**config.mk**
```make
export PLATFORM = ihp-sg13g2
export DESIGN_NAME = fl_mul_arbiter
export DESIGN_NICKNAME = d
export VERILOG_FILES = /design/src/rtl/fl_mul_arbiter.sv
export SDC_FILE = /design/constraint.sdc
export NUM_CORES = 2
export LEC_CHECK = 0
export ABC_AREA = 1
export BUFFER_PORTS_ARGS = -buffer_cell sg13g2_buf_1
export CORE_MARGIN = 20
export CORE_UTILIZATION = 65
export CTS_CLUSTER_SIZE = 8
export DETAILED_ROUTE_END_ITERATION = 16
export GPL_ROUTABILITY_DRIVEN = 1
export PLACE_DENSITY = 0.84
export SYNTH_ARGS = -nofsm -noshare
export SYNTH_HDL_FRONTEND = slang
export SYNTH_SLANG_ARGS = --single-unit
```
**constraint.sdc**
```tcl
create_clock -name clk -period 18.9 [get_ports clk]
set_clock_uncertainty 0.05 [all_clocks]
set_input_delay 0.945 -clock clk [delete_from_list [all_inputs] [get_ports clk]]
set_output_delay 0.945 -clock clk [all_outputs]
set_load 0.03 [all_outputs]
```
**src/rtl/fl_mul_arbiter.sv**
```systemverilog
// fl_mul_arbiter: round-robin sharing of one combinational single-precision
// multiplier between two requesters, with valid/ready on requests and responses.
// fl_mul_32bit: combinational IEEE-754 single multiply, round-to-nearest-even,
// subnormal inputs/outputs flushed to zero.

module fl_mul_32bit (
    input  logic [31:0] a_i,
    input  logic [31:0] b_i,
    output logic [31:0] p_o
);
    logic        sign;
    logic [7:0]  ea, eb;
    logic        a_zero, b_zero, a_inf, b_inf, a_nan, b_nan;
    logic [47:0] prod;
    logic [22:0] mant;
    logic        guard, sticky, inc;
    logic [23:0] mant_r;
    logic [9:0]  esum;
    logic [7:0]  eres;

    // Significand product, normalisation, rounding and special-case selection
    always_comb begin
        sign   = a_i[31] ^ b_i[31];
        ea     = a_i[30:23];
        eb     = b_i[30:23];
        a_zero = (ea == 8'd0);
        b_zero = (eb == 8'd0);
        a_inf  = (ea == 8'hFF) && (a_i[22:0] == 23'd0);
        b_inf  = (eb == 8'hFF) && (b_i[22:0] == 23'd0);
        a_nan  = (ea == 8'hFF) && (a_i[22:0] != 23'd0);
        b_nan  = (eb == 8'hFF) && (b_i[22:0] != 23'd0);
        prod   = 48'({1'b1, a_i[22:0]}) * 48'({1'b1, b_i[22:0]});
        if (prod[47]) begin
            mant   = prod[46:24];
            guard  = prod[23];
            sticky = |prod[22:0];
        end else begin
            mant   = prod[45:23];
            guard  = prod[22];
            sticky = |prod[21:0];
        end
        inc    = guard & (sticky | mant[0]);
        mant_r = {1'b0, mant} + {23'd0, inc};
        // Biased exponent sum; rounding carry-out bumps the exponent, mantissa wraps to 0
        esum   = {2'b00, ea} + {2'b00, eb} + {9'd0, prod[47]} + {9'd0, mant_r[23]};
        eres   = esum[7:0] - 8'd127;
        if (a_nan || b_nan || (a_inf && b_zero) || (a_zero && b_inf))
            p_o = 32'h7FC00000;
        else if (a_inf || b_inf)
            p_o = {sign, 8'hFF, 23'd0};
        else if (a_zero || b_zero)
            p_o = {sign, 31'd0};
        else if (esum <= 10'd127)
            p_o = {sign, 31'd0};
        else if (esum >= 10'd382)
            p_o = {sign, 8'hFF, 23'd0};
        else
            p_o = {sign, eres, mant_r[22:0]};
    end
endmodule

module fl_mul_arbiter #(
    parameter int unsigned MUL_LAT = 2
) (
    input  logic        clk,
    input  logic        rst_n,
    input  logic        req0_valid,
    output logic        req0_ready,
    input  logic [31:0] req0_a,
    input  logic [31:0] req0_b,
    input  logic        req1_valid,
    output logic        req1_ready,
    input  logic [31:0] req1_a,
    input  logic [31:0] req1_b,
    output logic        rsp0_valid,
    input  logic        rsp0_ready,
    output logic [31:0] rsp0_product,
    output logic        rsp1_valid,
    input  logic        rsp1_ready,
    output logic [31:0] rsp1_product,
    output logic        busy
);
    typedef enum logic [1:0] {IDLE, CALC, RESP} state_e;

    state_e      state_q, state_d;
    logic [31:0] op_a_q, op_a_d, op_b_q, op_b_d;
    logic        owner_q, owner_d, prio_q, prio_d;
    logic [3:0]  cnt_q, cnt_d;
    logic [31:0] result_q, result_d;
    logic [31:0] mul_p;
    logic        grant_vld, grant_id, own_rdy;

    fl_mul_32bit u_mul (
        .a_i (op_a_q),
        .b_i (op_b_q),
        .p_o (mul_p)
    );

    // Round-robin pick: preferred requester first, otherwise the other one
    always_comb begin
        grant_vld = 1'b0;
        grant_id  = prio_q;
        if (prio_q ? req1_valid : req0_valid) begin
            grant_vld = 1'b1;
            grant_id  = prio_q;
        end else if (prio_q ? req0_valid : req1_valid) begin
            grant_vld = 1'b1;
            grant_id  = ~prio_q;
        end
        own_rdy = owner_q ? rsp1_ready : rsp0_ready;
    end

    // State register with asynchronous reset discarding any in-flight operation
    always_ff @(posedge clk or negedge rst_n) begin
        if (!rst_n) begin
            state_q  <= IDLE;
            op_a_q   <= '0;
            op_b_q   <= '0;
            owner_q  <= 1'b0;
            prio_q   <= 1'b0;
            cnt_q    <= '0;
            result_q <= '0;
        end else begin
            state_q  <= state_d;
            op_a_q   <= op_a_d;
            op_b_q   <= op_b_d;
            owner_q  <= owner_d;
            prio_q   <= prio_d;
            cnt_q    <= cnt_d;
            result_q <= result_d;
        end
    end

    // Next-state: accept in IDLE, settle for MUL_LAT cycles, hold until response taken
    always_comb begin
        state_d  = state_q;
        op_a_d   = op_a_q;
        op_b_d   = op_b_q;
        owner_d  = owner_q;
        prio_d   = prio_q;
        cnt_d    = cnt_q;
        result_d = result_q;
        unique case (state_q)
            IDLE: begin
                if (grant_vld) begin
                    op_a_d  = grant_id ? req1_a : req0_a;
                    op_b_d  = grant_id ? req1_b : req0_b;
                    owner_d = grant_id;
                    cnt_d   = 4'(MUL_LAT - 1);
                    state_d = CALC;
                end
            end
            CALC: begin
                if (cnt_q == 4'd0) begin
                    result_d = mul_p;
                    state_d  = RESP;
                end else begin
                    cnt_d = cnt_q - 4'd1;
                end
            end
            RESP: begin
                if (own_rdy) begin
                    prio_d  = ~owner_q;
                    state_d = IDLE;
                end
            end
            default: state_d = IDLE;
        endcase
    end

    // Outputs; ready is gated by rst_n so nothing is offered while reset is held
    always_comb begin
        req0_ready   = rst_n && (state_q == IDLE) && grant_vld && !grant_id;
        req1_ready   = rst_n && (state_q == IDLE) && grant_vld && grant_id;
        rsp0_valid   = (state_q == RESP) && !owner_q;
        rsp1_valid   = (state_q == RESP) && owner_q;
        rsp0_product = result_q;
        rsp1_product = result_q;
        busy         = (state_q != IDLE);
    end
endmodule

```
Word-level counts from Yosys, hierarchy flattened
Index checks and enable logic that the tools add are counted.

Output and inout port bits: 69. Word-level logic and storage cells: 89. Flip-flop bits (word level): 104. Input port bits: 134.

Order comparisons: 2. Equality and inequality tests: 8. Add/subtract/negate cells: 6. $mul: 1. Reduce and logical (&&, ||, !) cells: 36. Multiplexer cells: 24. Bitwise operators: 5.

Operators by type and width (count): $mux 31 (4); $mux 32 (3); $mul 24x24->48 (1); $logic_not 23->1 (2); $reduce_bool 23->1 (2); $add 23x1->24 (1); $mux 23 (1); $reduce_or 23->1 (1); $reduce_or 22->1 (1); $add 10x1->10 (2); $eq 8x8->1 const B (2); $logic_not 8->1 (2); $logic_and 1x1->1 (12); $ge 10x9->1 const B (1); $le 10x7->1 const B (1); $add 8x8->9 (1); $mux 1 (9); $mux 4 (2); $ne 2x2->1 const B (4); $pmux 4 s2 (1); $sub 8x7->8 const B (1); $mux 2 (3); $pmux 2 s3 (1); $reduce_and 2->1 (3); other kinds (13) (21).

Depth between registers and ports, before layout
Depth in word-level cells: 13. Gate-level depth with buffers: 87. Depth with buffers taken out: 81.

Modules after synthesis
Synthesis repeated with hierarchy kept, for this count alone.

Cells, all modules: 5113. Area, all modules: 53907.6 um^2.

Modules (own cells, without submodules): fl_mul_32bit (times used 1, sequential area each 0.0 um^2, cells each 4399, area each 43545.6 um^2); fl_mul_arbiter (times used 1, sequential area each 5094.8 um^2, cells each 714, area each 10362.0 um^2).

Least setup slack after synthesis
OpenSTA, ideal clock, no wires.

Path type: register -> register. From: register op_a_q[5]. To: register result_q[0] (netlist: rsp0_product[0]). Stages on the path, launching flop included: 64. Setup slack: 12787 ps. Buffers on the path: 10. Library setup time: 130 ps. Data required time: 18720 ps. Arrival time: 5932 ps. Cell sequence: dfrbpq_1 buf_8 buf_16 buf_16 nand2_1 xor2_1 xor2_1 xor2_1 xnor2_1 xor2_1 xnor2_1 xor2_1 xor2_1 xor2_1 xor2_1 xor2_1 xor2_1 xnor2_1 [... 28 more ...] nand3_1 nor2_1 a21oi_2 nor2_2 nand3_1 buf_4 nor2b_2 nand3_1 nand2_2 nand2_2 nand2_2 nand2_2 buf_8 nor2b_2 buf_8 buf_16 nand2_2 o21ai_1.

Cells in the longest elaborated chain, start to end: 13. Elaborated cells between the ends (all ways): 27. Classes of those cells: add/sub: 3; mul: 1; order compare: 2; mux: 8; bitwise: 2; reduce/logical: 11.

RTL lines: start: declaration (RTL line 86) `logic [31:0] op_a_q, op_a_d, op_b_q, op_b_d;`; start signal: assignment (RTL line 125) `op_a_q <= op_a_d;`; $mul 24x24->48 (RTL line 32) `prod = 48'({1'b1, a_i[22:0]}) * 48'({1'b1, b_i[22:0]});`; $reduce_or 23->1 or $reduce_or 22->1 (tied branches) (RTL line 36, 40); $mux 1 (RTL line 33) `if (prod[47]) begin`; $or 1x1->1 (RTL line 42) `inc = guard & (sticky | mant[0]);`; $and 1x1->1 (RTL line 42); $add 23x1->24 (RTL line 43) `mant_r = {1'b0, mant} + {23'd0, inc};`; $add 10x1->10 (RTL line 45) `esum = {2'b00, ea} + {2'b00, eb} + {9'd0, prod[47]} + {9'd0, mant_r[23]};`; $ge 10x9->1 (RTL line 55) `else if (esum >= 10'd382)`; $mux 31 (RTL line 55); $mux 31 (RTL line 53) `else if (esum <= 10'd127)`; $mux 31 (RTL line 51) `else if (a_zero || b_zero)`; $mux 31 (RTL line 49) `else if (a_inf || b_inf)`; $mux 32 * (RTL line 47) `if (a_nan || b_nan || (a_inf && b_zero) || (a_zero && b_inf))`; end signal: assignment (RTL line 130) `result_q <= result_d;`; end: declaration (RTL line 89) `logic [31:0] result_q, result_d;`.

Every way passes the cells marked *; elsewhere a longest branch is shown, timed or not. A chain may end at the register's enable or synchronous reset.

Worst setup path in the final report
From: register op_a_q[6]. To: register result_q[20] (netlist: rsp0_product[20]).

Same word-level chain as after synthesis.

==> results.cfg <==
[outcome]
status = finished, violations left
violations = max-fanout violations

[synthesis]
ys_ff_latch = 104
ys_types = 36
syn_avg_cell_area_um2 = 10.54
yosysTopAreaCellShare = 0.1502
synthTopCellsByArea = nand2_1 15%, xnor2_1 14%, xor2_1 14%
yosys_warnings = 1
yosysSeqAreaShare = 0.09959
netlist_area_mm2 = 0.05116
yosys-top-cells-count = 1059 x nand2_1, 636 x inv_1, 490 x xnor2_1, 485 x xor2_1, 358 x nor2_1
synth_area_leader_cell = nand2_1
synth_most_common_cell = nand2_1
syn-num-nets = 4990
yosys_most_used_dff = dfrbpq_1
synth_cells = 4856

[sta]
finalCriticalPeriod_ns = 7.793
setup_viol = 0
tightest_slew_ns = 0.5119
drv_fanout = 1
fmax_ghz = 0.1283
rsz0062_at_grt = false
timing.slew.headroom = 0.7958
tns_ns = 0
finalHoldViolCount = 0
period_share = 0.4123
slew_viol_final = 0

[drt]
wl_metal4_mm = 9.537
wl_metal2_mm = 54.23
drt_iter0_drc = 1684
first_pass_iters = 5
wl_metal3_mm = 44.70
drc = 0
drt-total-wl_mm = 108.5
routedWlPerCell_um = 21.45
num_vias = 29370
drtAntennaViolNets = 0
viasPerCell = 5.806

[clock_tree]
path_clk_slew_ns = 0.03
cts_made_buffers = 17
postCtsSetupBuffers = 0
cts-htree-levels = 4
clk_latency_ns = 0.23
cts_sinks = 104
cts_tree = built
cts-root-buf = buf_16
postCtsResizedCells = 0
hold_buffers = 0
cts_buffer_depth = 2

[finish]
area_growth_pct = 0.2411
n_antenna_cell = 0
final_layout_size_suffix_gt1_frac = 0.03124
final_nets = 5186

[global_routing]
antenna_found_initial = 0
grt_pass1_wl_mm = 170.2
grt_overflow = 0
grtUsageTotal = 0.1361
first_global_vias = 27780
grt_max_degree = 17

[floorplanning]
rows = 73
die_w_um = 320.6
ios = 203
dieArea_mm2 = 0.1028
fp.coreArea_mm2 = 0.07735
initial_core_util = 0.6614
nWellTaps = 0
die_h_um = 320.6

[critical_path]
critPathLaunchType = register
crit_path_end_kind = register
required_ns = 18.95
cp_max_fo = 8
slowest_stage = buf_1
crit_type = reg -> reg
crit_arrival_ns = 7.84
cpPeakStageDelay_ns = 0.27
cp_common_cell = nand2_2

[min_path]
min_path_type = reg -> reg

[placement]
numPortBuffers = 202
hpwl_mm = 94.10
gp_congestion = 0.5273

[run]
maxCapViolations = 0
## sequential cells by signal, summed over array words and instances, names as in the netlist
register,flops
op_a_q,32
rsp0_product,32
cnt_q,4
owner_q,1
op_b_q,32
state_q,2
prio_q,1
## logic make-up (layout without fill, tap and decap cells)
logic type,after synthesis,count (layout),share of synthesized area
and+or+nand+nor,2134,2134,0.3356
xor gates and xnor gates,975,975,0.2766
muxes,1,1,0.0003547
AOI/OAI and AO/OA,754,754,0.1457
DFF,104,104,0.09959
buffers and inverters,888,1090,0.1421
## cell type report
cell class | count | area [um2]
Sequential cell | 104 | 5095
Clock inverter | 8 | 43.55
Multi-Input combinational cell | 3864 | 38800
Inverter | 647 | 3545
Clock buffer | 17 | 771.1
Timing Repair Buffer | 418 | 3034
Fill cell | 4409 | 26070
## metrics by stage
step	instance area, um2	worst slack (ns)	instances	hold WS, ns	utilization
4_1_cts	51290	11.27	5058	0.2247	0.6630
6_report	51290	11.11	5058	0.2232	0.6630
5_1_grt	51290	10.34	5058	0.2420	0.6630
3_5_place_dp	50470	11.22	5033	0.2128	0.6525
3_3_place_gp	50470	11.58	5033	0.2134	0.6525
2_1_floorplan	51160	12.79	4856	0.1965	-
## final timing paths
kind | depth (start not counted) | from | end | slack [ns]
setup / recovery | 63 | op_a_q[6] | rsp0_product[20] | 11.11
hold / removal | 2 | cnt_q[3] | cnt_q[3] | 0.22
setup reg to reg | 63 | op_a_q[6] | rsp0_product[20] | 11.11
hold reg to reg | 2 | cnt_q[3] | cnt_q[3] | 0.22
max in group asynchronous | 6 | rst_n | op_a_q[13] | 16.55
min in group asynchronous | 2 | rst_n | rsp0_product[24] | 1.17
## layout by cell type, fill, tap and decap left out, drive strengths merged, types with 119 or more instances in the layout
master and n:
nand3 158, nand2b 141, nor2 368, xnor2 490, buf 435, inv 655, nor2b 119, nand2 1160
xor2 485, a21oi 357, o21ai 175
## metal layers
layer | share of wire | vias to the layer above | global-route usage
Metal1 | - | 15400 | -
Metal3 | 0.41 | 1099 | 0.2062
Metal5 | 0.00021 | - | 0
Metal4 | 0.088 | 6 | 0.01050
Metal2 | 0.50 | 12860 | 0.3432
## worst max-delay path, delay by kind of cell, from the launching register on
kind,cells,cell delay [ns]
AOI/OAI and AO/OA,4,0.28
and+or+nand+nor,46,4.86
DFF,1,0.24
xor gates and xnor gates,7,1.04
buffers and inverters,6,1.17
Power is not shown: default switching activity piles up to over one toggle a cycle in this logic, so the estimate is an artifact.
